==> src/rtl/pipe_stage_skid_if.sv <==
// Valid/ready/data handshake bundle used on both sides of a pipeline stage.
//
// Modports:
//   master - drives valid and data, observes ready (the producing side)
//   slave  - observes valid and data, drives ready (the consuming side)
//
// Signals:
//   valid  producer has a live payload on data
//   ready  consumer can take the payload this cycle
//   data   payload, DATA_W bits

interface pipe_stage_skid_if #(
  parameter int unsigned DATA_W = 32
) ();

  logic              valid;
  logic              ready;
  logic [DATA_W-1:0] data;

  modport master (
    output valid,
    output data,
    input  ready
  );

  modport slave (
    input  valid,
    input  data,
    output ready
  );

endinterface

==> src/rtl/pipe_stage_skid.sv <==
// Elastic pipeline stage with a one-entry skid buffer.
//
// A head register (main) drives the downstream payload. A second register (skid) catches the
// one payload that can still arrive after downstream stalls. Because of the skid register,
// in_ready can be registered: it only depends on the stage's own next state, never on
// out_ready in the same cycle. This cuts the ready path between stages.
//
// Whenever out_valid is low, out_data shows NOP_DATA. This lets a bubble look like a harmless
// instruction downstream. A saturating counter records cycles where a payload was held but
// downstream refused it.
//
// Parameters:
//   DATA_W    payload width
//   NOP_DATA  value shown on out_data while out_valid is low
//   CNT_W     stall counter width
//
// Ports:
//   clk        clock; all state changes on the rising edge
//   rst        synchronous active-high reset; overrides flush
//   flush      drop the held entries and any incoming payload this cycle
//   in_if      upstream side (slave):  valid/data in, registered ready out
//   out_if     downstream side (master): valid/data out, ready in
//   stall_cnt  cycles with out_valid=1 and out_ready=0, saturating, cleared only by rst

module pipe_stage_skid #(
  parameter int unsigned       DATA_W   = 32,
  parameter logic [DATA_W-1:0] NOP_DATA = DATA_W'(32'h0000_4000),
  parameter int unsigned       CNT_W    = 16
) (
  input  logic                    clk,
  input  logic                    rst,
  input  logic                    flush,
  pipe_stage_skid_if.slave        in_if,
  pipe_stage_skid_if.master       out_if,
  output logic [CNT_W-1:0]        stall_cnt
);

  typedef enum logic [1:0] {
    StEmpty,
    StOne,
    StFull
  } state_e;

  state_e            state_q;
  logic [DATA_W-1:0] main_q;
  logic [DATA_W-1:0] skid_q;
  logic              in_ready_q;
  logic              out_valid_q;
  logic [CNT_W-1:0]  stall_cnt_q;

  logic accept;
  logic drain;

  assign accept = in_if.valid & in_ready_q;
  assign drain  = out_valid_q & out_if.ready;

  // The FSM and its registered flags are updated together. in_ready_q and out_valid_q are
  // always the decoded form of the state being entered. This keeps both outputs free of
  // combinational logic.
  always_ff @(posedge clk) begin
    if (rst || flush) begin
      // A flush drops the held entries and any incoming payload. A drain in the same cycle
      // is still taken by downstream, so nothing extra is needed for it here.
      state_q     <= StEmpty;
      main_q      <= NOP_DATA;
      skid_q      <= NOP_DATA;
      in_ready_q  <= 1'b1;
      out_valid_q <= 1'b0;
    end else begin
      case (state_q)
        StEmpty: begin
          if (accept) begin
            main_q      <= in_if.data;
            state_q     <= StOne;
            out_valid_q <= 1'b1;
          end
        end
        StOne: begin
          if (accept && drain) begin
            // The head leaves and the new payload takes its place in the same cycle.
            main_q <= in_if.data;
          end else if (accept) begin
            // Downstream stalled. Park the late arrival in the skid register, then close
            // the input.
            skid_q     <= in_if.data;
            state_q    <= StFull;
            in_ready_q <= 1'b0;
          end else if (drain) begin
            state_q     <= StEmpty;
            out_valid_q <= 1'b0;
          end
        end
        StFull: begin
          // in_ready is low here, so only a drain can happen.
          if (drain) begin
            main_q     <= skid_q;
            state_q    <= StOne;
            in_ready_q <= 1'b1;
          end
        end
        default: begin
          state_q     <= StEmpty;
          main_q      <= NOP_DATA;
          skid_q      <= NOP_DATA;
          in_ready_q  <= 1'b1;
          out_valid_q <= 1'b0;
        end
      endcase
    end
  end

  // Counts only real stalls: a held payload that downstream refused. Flush does not clear it.
  always_ff @(posedge clk) begin
    if (rst) begin
      stall_cnt_q <= '0;
    end else if (out_valid_q && !out_if.ready && (stall_cnt_q != {CNT_W{1'b1}})) begin
      stall_cnt_q <= stall_cnt_q + CNT_W'(1);
    end
  end

  assign in_if.ready  = in_ready_q;
  assign out_if.valid = out_valid_q;
  // Stale main contents are hidden behind NOP_DATA whenever nothing live is held.
  assign out_if.data  = out_valid_q ? main_q : NOP_DATA;
  assign stall_cnt    = stall_cnt_q;

  // The registered flags must always agree with the state encoding.
  ready_matches_state: assert property (@(posedge clk) disable iff (rst)
    in_ready_q == (state_q != StFull));
  valid_matches_state: assert property (@(posedge clk) disable iff (rst)
    out_valid_q == (state_q != StEmpty));

endmodule

==> src/flat_wrapper.sv <==
// flat-port wrapper written by rule: the top's interface ports become plain ports
module pipe_stage_skid_flat 
#(
  parameter int unsigned       DATA_W   = 32,
  parameter logic [DATA_W-1:0] NOP_DATA = DATA_W'(32'h0000_4000),
  parameter int unsigned       CNT_W    = 16
)
  (clk, rst, flush, stall_cnt, in_if_valid, in_if_data, in_if_ready, out_if_valid, out_if_data, out_if_ready);
  pipe_stage_skid_if #(.DATA_W(DATA_W)) in_if_i ();
  pipe_stage_skid_if #(.DATA_W(DATA_W)) out_if_i ();
  input  logic clk;
  input  logic rst;
  input  logic flush;
  output logic [CNT_W-1:0] stall_cnt;
  input wire logic [$bits(in_if_i.valid)-1:0] in_if_valid;
  input wire logic [$bits(in_if_i.data)-1:0] in_if_data;
  output wire logic [$bits(in_if_i.ready)-1:0] in_if_ready;
  output wire logic [$bits(out_if_i.valid)-1:0] out_if_valid;
  output wire logic [$bits(out_if_i.data)-1:0] out_if_data;
  input wire logic [$bits(out_if_i.ready)-1:0] out_if_ready;
  assign in_if_i.valid = in_if_valid;
  assign in_if_i.data = in_if_data;
  assign in_if_ready = in_if_i.ready;
  assign out_if_valid = out_if_i.valid;
  assign out_if_data = out_if_i.data;
  assign out_if_i.ready = out_if_ready;
  pipe_stage_skid #(.DATA_W(DATA_W), .NOP_DATA(NOP_DATA), .CNT_W(CNT_W)) u_core (.clk(clk), .rst(rst), .flush(flush), .in_if(in_if_i), .out_if(out_if_i), .stall_cnt(stall_cnt));
endmodule
==> config.mk <==
export PLATFORM = asap7
export DESIGN_NAME = pipe_stage_skid_flat
export DESIGN_NICKNAME = d
export VERILOG_FILES = /design/src/rtl/pipe_stage_skid_if.sv /design/src/rtl/pipe_stage_skid.sv /design/src/flat_wrapper.sv
export SDC_FILE = /design/constraint.sdc
export NUM_CORES = 1
export LEC_CHECK = 0
export BUFFER_PORTS_ARGS = -buffer_cell BUFx2_ASAP7_75t_R
export CAP_MARGIN = 10
export CELL_PAD_IN_SITES_DETAIL_PLACEMENT = 1
export CELL_PAD_IN_SITES_GLOBAL_PLACEMENT = 2
export CORE_UTILIZATION = 39
export CORNER = TC
export DETAILED_ROUTE_END_ITERATION = 6
export PLACE_DENSITY_LB_ADDON = 0.1
export SLEW_MARGIN = 20
export SYNTH_ARGS = -nofsm -noshare
export SYNTH_HDL_FRONTEND = slang
export SYNTH_SLANG_ARGS = --single-unit
==> constraint.sdc <==
# times in ps, capacitances in fF
create_clock -name clk -period 548 [get_ports clk]
set_clock_uncertainty 10 [all_clocks]
set_input_delay 54.8 -clock clk [delete_from_list [all_inputs] [get_ports clk]]
set_output_delay 54.8 -clock clk [all_outputs]
set_load 5 [all_outputs]
Word-level counts from Yosys, hierarchy flattened. Index checks and enable logic that the tools add are counted.

$add $sub $neg: 1. Equal/unequal tests: 11. Mux-type cells: 22. Bitwise gates (word level): 5. Reductions and logical operators: 12.

Operator list (count): 2-to-1 mux 32 bit (5); one-hot mux 32 bit (3 select lines) (1); one-hot mux 32 bit (2 select lines) (1); adder 16 x 1 -> 16 bit (second input constant) (1); inequality test 16 bit (second input constant) (1); 2-to-1 mux 2 bit (5); inequality test 2 x 1 -> 1 bit (second input constant) (5); AND reduction 4 bit (2); 2-to-1 mux 1 bit (7); one-hot mux 1 bit (3 select lines) (2); one-hot mux 2 bit (3 select lines) (1); AND reduction 3 bit (2); AND reduction 5 bit (1); inequality test 2 bit (second input constant) (2); logical AND 1 bit (3); inequality test 3 x 1 -> 1 bit (second input constant) (1); inverter 1 bit (3); bitwise AND 1 bit (2); equality test 2 x 1 -> 1 bit (second input constant) (1); equality test 2 bit (second input constant) (1); zero test 2 bit (1); OR reduction 2 bit (1); zero test 1 bit (1); logical OR 1 bit (1).

Bits in registers: 84. Bits of input ports: 37. Output and inout bits: 50. Word-level logic and storage cells: 57.

Longest topological paths before layout. Gate-level depths: netlist of the first run.

Word-level depth: 5. Mapped depth: 7. Mapped depth without buffers: 5.

Worst setup path before layout of the first run. Ideal clock, no wire load.

Path type: reg2reg. Start point: register u_core.stall_cnt_q[2], in the netlist u_core.stall_cnt[2]. End point: register u_core.stall_cnt_q[8], in the netlist u_core.stall_cnt[8]. Library setup time: 20.2 ps. Arrival: 242.9 ps. Required time: 517.8 ps. Path slack: 274.9 ps. Stages on the path, launching flop included: 6. Path buffers: 0. Clock period less this slack: 273.1 ps. Path through: DFFHQNx1 > OR5x1 > OR2x2 > OR5x1 > NAND2x1 > OA211x2.

Longest elaborated chain between the ends: 2. Elaborated cells between the ends (all ways): 3. Classes of those cells: add/sub (1); eq/ne (1); reduce/logical (1).

Ends and longest elaborated chain: from (decl) (line pipe_stage_skid.sv:49) `logic [CNT_W-1:0] stall_cnt_q;`; from (signal assigned) (line pipe_stage_skid.sv:117) `stall_cnt_q <= stall_cnt_q + CNT_W'(1);`; branches (longest 2 deep; another with adder 16 x 1 -> 16 bit).

Several ways; the timed one is not identified. A chain may end at the register's enable or synchronous reset.

Worst setup path in the final report of the first run.
Start point: register u_core.out_valid_q, in the netlist u_core.out_if.valid. End point: output port out_if_data[11].

Longest elaborated chain between the ends: 1.

Ends and longest elaborated chain: from (decl) (line pipe_stage_skid.sv:48) `logic out_valid_q;`; from (signal assigned) (line pipe_stage_skid.sv:68) `out_valid_q <= 1'b0;`; from (signal assigned) (line pipe_stage_skid.sv:75) `out_valid_q <= 1'b1;`; from (signal assigned) (line pipe_stage_skid.sv:90) `out_valid_q <= 1'b0;`; 2-to-1 mux 32 bit (line pipe_stage_skid.sv:124) `assign out_if.data = out_valid_q ? main_q : NOP_DATA;`; to (decl) (line flat_wrapper.sv:19) `output wire logic [$bits(out_if_i.data)-1:0] out_if_data;`.

No other way between the ends.

==> flow_metrics.tcl, run 1 <==
set metrics [dict create \
    first_pass_iters 4 \
    cp_slowest_cell "DFFHQNx2" \
    grt.total_usage 0.0768 \
    finalHoldViolCount 0 \
    internal_power_mw 0.258 \
    drc 0 \
    grt_pass1_wl_mm 2.05 \
    core_um2 148 \
    setup_ws_ps 203 \
    post-route-period-util 0.629 \
    synth_largest_area_cell "DFFHQNx1" \
    n_antenna_cell 0 \
    yosysUniqueCellTypes 30 \
    power_frac_clock 0.326 \
    drive_gt1_frac 0.328 \
    start_util 0.396 \
    synth_flop_cell "DFFHQNx1" \
    area_growth_pct 13.9 \
    ff2ff_setup_slack_ps 208 \
    r2r.worst_path.cells 4 \
    synth_top_cell_area_share 0.417 \
    grt_pass1_vias 4304 \
    pre_cts_ws_ps 203 \
    clock_latency_ps 64 \
    status "finished, final reports clean" \
    netlist_area_um2 58.7 \
    maxCapViolations 0 \
    power_leakage_nw 57.9 \
    ys.warnings.count 1 \
    synth-async-reset-ratio 0 \
    cp_cell_sequence "BUFx3 > NOR2x1 > BUFx2" \
    crit_path_end_kind "output port" \
    synth_area_leaders "DFFHQNx1 42%, AO221x1 7.7%, OA211x2 7.0%" \
    slew_violations 0 \
    crit_required_ps 483 \
    gp_congestion 0.514 \
    period_needed_ps 345 \
    wl_m2_um 552 \
    m3_length_um 568 \
    syn_avg_cell_area_um2 0.130 \
    cts.sinks 84 \
    hp-class "in -> reg" \
    grt_max_degree 67 \
    arrival_ps 280 \
    routed-wl-m4_um 84 \
    nFillCells 990 \
    cts_tree "built" \
    portBuffers 86 \
    dieArea_um2 204 \
    worst-path-max-fanout 33 \
    cts_made_buffers 9 \
    postRouteAntennaNets 0 \
    crit_start "u_core.out_if.valid$_SDFFE_PP0P_" \
    power_density_mw_per_mm2 5190 \
    dr.first_iter.drc_count 176 \
    synth_seq_area_share 0.417 \
    r2r_end "u_core.main_q[6]$_SDFFE_PP0P_" \
    ios 87 \
    grt-ovfl-total 0 \
    setup_viol 0 \
    die_h_um 14.3 \
    cts_buffer_depth 2 \
    wl_mm 1.26 \
    combPwrFrac 0.123 \
    clkTransAtPathRegs_ps 25 \
    fin_cells 612 \
    cts-root-buf "BUFx4" \
    slowest_delay_ps 69 \
    h-tree-depth 3 \
    worstMarginPinSlew_ps 165 \
    p_switching_mw 0.0890 \
    postCtsSetupBuffers 0 \
    critPathCapture "out_if_data[11]" \
    reg2reg_from "u_core.state_q[1]$_SDFFE_PP0P_" \
    synthTopCellsByCount "84 x DFFHQNx1, 53 x INVx1, 40 x AND3x1" \
    row_count 45 \
    p_sw_frac 0.257 \
    hpwlAfterDp_um 793 \
    yosysMostFrequentCell "DFFHQNx1" \
    die_x_um 14.3 \
    path_class "reg -> out" \
    dp.cells 595 \
    avgRoutedWirePerCell_um 2.05 \
    relSlewSlack 0.486 \
    fin_tns_setup_ps 0 \
    synthCells 453 \
    vias_per_cell 7.08 \
    worstSetupStartpointType "flop" \
    synth_seq_cells 84 \
    max_freq_mhz 2900 \
    synth_nets 490 \
    vias 4332 \
    nets 554 \
    irDropWorstVdd_uv 1120 \
    rsz0062_at_grt "false" \
    seq_power_share 0.552 \
]
==> placed cells by master (no fill, tap or decap), drive strengths merged <==
cell type / n
OR3: 5
DFFHQN: 84
OA21: 6
OR2: 3
AOI221: 1
AOI22: 1
AO211: 1
OR5: 5
AND4: 2
INV: 55
AO32: 1
AO21: 36
NAND2: 39
AND3: 40
NOR3: 2
AOI211: 1
OA211: 35
AO221: 31
AOI21: 3
XNOR2: 6
BUF: 109
NOR2: 36
AND2: 9
OAI21: 5
OR4: 6
==> power by group through the flow <==
stage,Combinational (mW),Clock [mW],Sequential (mW)
floorplan,0.0359,0,0.198
global placement,0.0423,0,0.199
detailed placement,0.0427,0,0.199
CTS,0.0430,0.115,0.191
global route,0.0453,0.121,0.192
finish,0.0426,0.113,0.191
==> critical path, delay by kind of cell (launching register included) <==
| family | cells | cell delay (ps) |
|---|---|---|
| buffers and inverters | 2 | 101 |
| and+or+nand+nor | 1 | 30 |
| DFF | 1 | 69 |
==> worst min path at each step <==
stage | from | end | slack, ps | cells after the start
finish | rst | u_core.stall_cnt[15]$_SDFFE_PP0P_ | 13 | 3
global route | rst | u_core.stall_cnt[15]$_SDFFE_PP0P_ | 10 | 3
CTS | rst | u_core.stall_cnt[15]$_SDFFE_PP0P_ | 12 | 3
detailed placement | u_core.stall_cnt[15]$_SDFFE_PP0P_ | u_core.stall_cnt[15]$_SDFFE_PP0P_ | 47 | 1
global placement | u_core.stall_cnt[15]$_SDFFE_PP0P_ | u_core.stall_cnt[15]$_SDFFE_PP0P_ | 47 | 1
floorplan | u_core.stall_cnt[15]$_SDFFE_PP0P_ | u_core.stall_cnt[15]$_SDFFE_PP0P_ | 45 | 1
==> cell families after synthesis <==
group                  after synthesis  share of synthesized area
AO/OA/AOI/OAI                      121                      0.241
buffers and inverters               95                     0.0979
XOR/XNOR                             6                     0.0171
flip-flops                          84                      0.417
AND/OR/NAND/NOR                    147                      0.226
==> stage by stage <==
stage	hold WS [ps]	area [um^2]	utilization	total power [mW]
6_report	13.2	66.8	0.451	0.347
5_1_grt	9.91	66.8	0.451	0.358
4_1_cts	11.6	66.8	0.451	0.350
3_5_place_dp	47.2	65.0	0.439	0.242
3_3_place_gp	46.7	64.7	0.437	0.242
2_1_floorplan	44.5	58.7	-	0.234
==> layout make-up <==
cell class              count  area, um^2  share of cell area
clock buffers              16        1.69              0.0253
inverters                  55        2.48              0.0371
multi-input cells         274        28.5               0.426
flip-flops and latches     84        24.5               0.367
well taps                  90        2.62              0.0393
repair buffers             93        7.04               0.105
==> repair_timing <==
action                    CTS  global route
resized for setup           0             0
hold endpoints to repair    3             0
hold buffers                1             0
==> per-layer routing <==
layer | track usage | vias up | part of all wire
M7 | 0 | - | 0
M6 | 0 | 0 | 0
M5 | 0.0323 | 0 | 0.040
M4 | 0.0235 | 56 | 0.067
M3 | 0.135 | 191 | 0.45
M2 | 0.187 | 2393 | 0.44
M1 | - | 1692 | -
==> state kept, by name, summed over array words and instances, names as in the netlist <==
signal               count
u_core.main_q           32
u_core.skid_q           32
u_core.stall_cnt        16
u_core.state_q           2
u_core.in_if.ready       1
u_core.out_if.valid      1
No activity file was read; power rests on OpenSTA's default activity.
==> inputs of run 2 (changes only) <==
CORE_UTILIZATION = 32   (was 39)
clock period = 280 ps   (was 548 ps; I/O delays follow)
==> flow_metrics.tcl, run 2 (synthesis gave the netlist of run 1 again) <==
set metrics [dict create \
    status "finished, final reports clean" \
    power_density_mw_per_mm2 10700 \
    maxCapViolations 0 \
    grt_max_degree 54 \
    hpwlAfterDp_um 931 \
    power_leakage_nw 69.0 \
    cts_made_buffers 9 \
    holdWs_ps 2.88 \
    rsz0062_at_grt "true" \
    clkTransAtPathRegs_ps 28 \
    worst-path-max-fanout 24 \
    h-tree-depth 3 \
    area_growth_pct 25.3 \
    die_x_um 15.5 \
    pre_cts_ws_ps 10.6 \
    ff2ff_setup_slack_ps 6 \
    postRouteAntennaNets 0 \
    grt_pass1_vias 4576 \
    vias_per_cell 6.69 \
    avgRoutedWirePerCell_um 2.02 \
    hp-class "in -> reg" \
    row_count 49 \
    relSlewSlack 0.696 \
    mostFrequentLayoutCells "107 x BUFx2, 82 x DFFHQNx1, 53 x INVx1" \
    path_class "reg -> reg" \
    cts_tree "built" \
    worstSetupStartpointType "flop" \
    vias 4549 \
    cts.sinks 84 \
    grt-ovfl-total 0 \
    drc 0 \
    nets 615 \
    dieArea_um2 242 \
    ios 87 \
    start_util 0.329 \
    arrival_ps 317 \
    worstMarginPinSlew_ps 97.3 \
    setup_viol 0 \
    layout_commonest_cell "BUFx2" \
    postLayoutCellArea_um2 73.6 \
    grt.total_usage 0.0709 \
    grt_pass1_wl_mm 2.24 \
    dr.first_iter.drc_count 132 \
    fin_tns_setup_ps 0 \
    crit_path_end_kind "flop" \
    clock_latency_ps 65 \
    finalHoldViolCount 0 \
    drive_gt1_frac 0.397 \
    gp_congestion 0.520 \
    n_antenna_cell 0 \
    core_um2 179 \
    setup_ws_ps 6.09 \
    irDropWorstVdd_uv 2830 \
    post-route-period-util 0.978 \
    first_pass_iters 4 \
    power.total_mw 0.787 \
    slew_violations 0 \
    place_area_um2 67.8 \
    max_freq_mhz 3650 \
    portBuffers 86 \
    die_h_um 15.5 \
    period_needed_ps 274 \
    crit_required_ps 323 \
    wl_mm 1.37 \
    cts_buffer_depth 2 \
    cts-root-buf "BUFx4" \
]
[run 2: per-stage QoR]
step / cells / util
global placement: 630 / 0.380
CTS: 680 / 0.409
detailed placement: 630 / 0.380
floorplan: 453 / -
finish: 680 / 0.412
global route: 680 / 0.412
[run 2: critical path, stage by stage, from the launching register on]
cell	delay (ps)
DFFHQNx2	78
INVx5	14
AO21x1	28
AOI22x1	31
BUFx10	37
AO221x1	29
AND3x1	24
[run 2: routing by layer]
metal  track usage  vias to the layer above  wire length [um]
M1               -                     1814                 -
M2           0.168                     2478               612
M3           0.133                      200               630
M4          0.0181                       57                74
M5          0.0269                        0                56
M6               0                        0                 0
M7               0                        -                 0
[run 2: repair_timing]
action / 4_1_cts / 5_1_grt
endpoints found under the hold margin: 40 / 0
endpoints found under the setup margin: 22 / 43
gates resized for setup: 5 / 20
setup buffers: 0 / 0
hold buffers: 35 / 0
[run 2: layout make-up]
type	count	area, um^2
clock buffers	13	2.43
clock inverters	2	0.175
fillers	1119	105
inverters	55	2.48
multi-input cells	274	28.5
flip-flops and latches	84	24.5
well taps	98	2.86
repair buffers	154	12.6
[run 2: path summary, 6_finish.rpt]
| kind | cells past startpoint | from | to |
|---|---|---|---|
| worst max-delay path | 6 | u_core.out_if.valid$_SDFFE_PP0P_ | u_core.main_q[16]$_SDFFE_PP0P_ |
| worst min-delay path | 5 | in_if_valid | u_core.in_if.ready$_SDFFE_PP1P_ |
| worst max register to register | 6 | u_core.out_if.valid$_SDFFE_PP0P_ | u_core.main_q[16]$_SDFFE_PP0P_ |
| worst min register to register | 1 | u_core.stall_cnt[15]$_SDFFE_PP0P_ | u_core.stall_cnt[15]$_SDFFE_PP0P_ |
[run 2: power breakdown]
group / leakage [nW] / internal (mW) / switching [mW]
Combinational: 46.6 / 0.0472 / 0.0514
Clock: 3.73 / 0.183 / 0.132
Sequential: 18.6 / 0.366 / 0.00794
==> inputs of run 3 (changes only) <==
CORE_ASPECT_RATIO = 0.5   (was not set)
==> flow_metrics.tcl, run 3 (synthesis gave the netlist of run 1 again) <==
set metrics [dict create \
    drive_gt1_frac 0.397 \
    irDropWorstVdd_uv 2640 \
    dieArea_um2 245 \
    p_switching_mw 0.187 \
    dp.cells 597 \
    nets 616 \
    slew_violations 0 \
    mostFrequentLayoutCells "119 x BUFx2, 82 x DFFHQNx1, 53 x INVx1" \
    cts_buffer_depth 2 \
    arrival_ps 317 \
    crit_family "compound AO/OA/AOI/OAI gates" \
    hp-class "in -> reg" \
    setup_viol 0 \
    post-route-period-util 0.984 \
    fin_cells 654 \
    cp_slowest_cell "DFFHQNx2" \
    area_growth_pct 23.8 \
    die_x_um 21.2 \
    gp_congestion 0.536 \
    drc 0 \
    seq_power_share 0.496 \
    postRouteAntennaNets 0 \
    seq_area_um2 24.5 \
    power_frac_clock 0.367 \
    cp_cell_sequence "BUFx6f > INVx5 > AO21x1 > AOI22x1 > BUFx10 > AO221x1 > AND3x1" \
    rsz0062_at_grt "true" \
    worstSetupStartpointType "flop" \
    avgRoutedWirePerCell_um 2.15 \
    layout_commonest_cell "BUFx2" \
    combPwrFrac 0.137 \
    grt-ovfl-total 0 \
    core_um2 181 \
    vias 4641 \
    pre_cts_ws_ps 7.77 \
    hpwlAfterDp_um 877 \
    cts.sinks 84 \
    worstMarginPinSlew_ps 146 \
    grt.total_usage 0.0700 \
    grt_pass1_vias 4526 \
    crit_required_ps 322 \
    clkTransAtPathRegs_ps 25 \
    grt_max_degree 67 \
    nFillCells 1141 \
    worst-path-max-fanout 35 \
    cts-root-buf "BUFx4" \
    finalHoldViolCount 0 \
    holdWs_ps 9.26 \
    start_util 0.325 \
    internal_power_mw 0.565 \
    dr.first_iter.drc_count 136 \
    row_count 35 \
    portBuffers 86 \
    wl_mm 1.41 \
    h-tree-depth 3 \
    setup_ws_ps 4.57 \
    power_density_mw_per_mm2 10400 \
    clock_latency_ps 66 \
    vias_per_cell 7.10 \
    maxCapViolations 0 \
    grt_pass1_wl_mm 2.20 \
    p_sw_frac 0.248 \
    crit_buf_inv 3 \
    fin_tns_setup_ps 0 \
    crit_path_end_kind "flop" \
    multiInputGateArea_um2 28.4 \
    first_pass_iters 4 \
    cts_made_buffers 9 \
    period_needed_ps 275 \
    max_freq_mhz 3630 \
    slowest_delay_ps 59 \
    die_h_um 11.6 \
    path_class "reg -> reg" \
    cts_tree "built" \
    relSlewSlack 0.545 \
    n_antenna_cell 0 \
    status "finished, final reports clean" \
    power.total_mw 0.752 \
    ios 87 \
    power_leakage_nw 68.8 \
]
-- run 3: cell count changes in the layout (fill, tap and decap cells not counted), sizes merged --
cell	delta
INV	-1
BUF	+3
-- run 3: final cells by class --
cell class	count	area share
multi-input combinational	274	0.391
sequential	84	0.337
timing repair buffer	155	0.178
inverter	55	0.0341
clock buffer	15	0.0299
tap	70	0.0281
clock inverter	1	0.00100
-- run 3: repair_timing --
| action | CTS | global route |
|---|---|---|
| hold buffers | 35 | 0 |
| endpoints found under the hold margin | 37 | 0 |
| gates resized for setup | 5 | 13 |
| setup buffers | 0 | 4 |
| endpoints found under the setup margin | 31 | 41 |
| gates cloned | 0 | 2 |
-- run 3: metrics by stage --
| stage | cell area [um^2] | util |
|---|---|---|
| floorplan | 58.7 | - |
| global placement | 66.7 | 0.369 |
| detailed placement | 66.7 | 0.369 |
| CTS | 71.6 | 0.396 |
| global route | 72.7 | 0.402 |
| finish | 72.7 | 0.402 |
-- run 3: metal layers --
layer	up-vias	wire length [um]	GRT usage
M1	1817	-	-
M2	2520	638	0.170
M3	242	630	0.131
M4	60	109	0.0269
M5	2	31	0.0135
M6	0	0	0
M7	-	0	0
-- run 3: final timing paths --
check	slack, ps	cells past startpoint	to	startpoint
max	5	7	u_core.main_q[29]$_SDFFE_PP0P_	u_core.out_if.valid$_SDFFE_PP0P_
min	9	4	u_core.stall_cnt[15]$_SDFFE_PP0P_	rst
max reg2reg	5	7	u_core.main_q[29]$_SDFFE_PP0P_	u_core.out_if.valid$_SDFFE_PP0P_
min reg2reg	49	1	u_core.stall_cnt[15]$_SDFFE_PP0P_	u_core.stall_cnt[15]$_SDFFE_PP0P_
-- run 3: power by group through the flow --
stage	Combinational [mW]	Clock [mW]	Sequential, mW
2_1_floorplan	0.0702	0	0.387
3_3_place_gp	0.0886	0	0.389
4_1_cts	0.0976	0.282	0.374
6_report	0.103	0.276	0.373
3_5_place_dp	0.0883	0	0.389
5_1_grt	0.109	0.294	0.374
-- run 3: worst min-delay path, cell delays in order --
cell     delay [ps]
BUFx2            13
BUFx2            22
BUFx2            26
AOI21x1           9
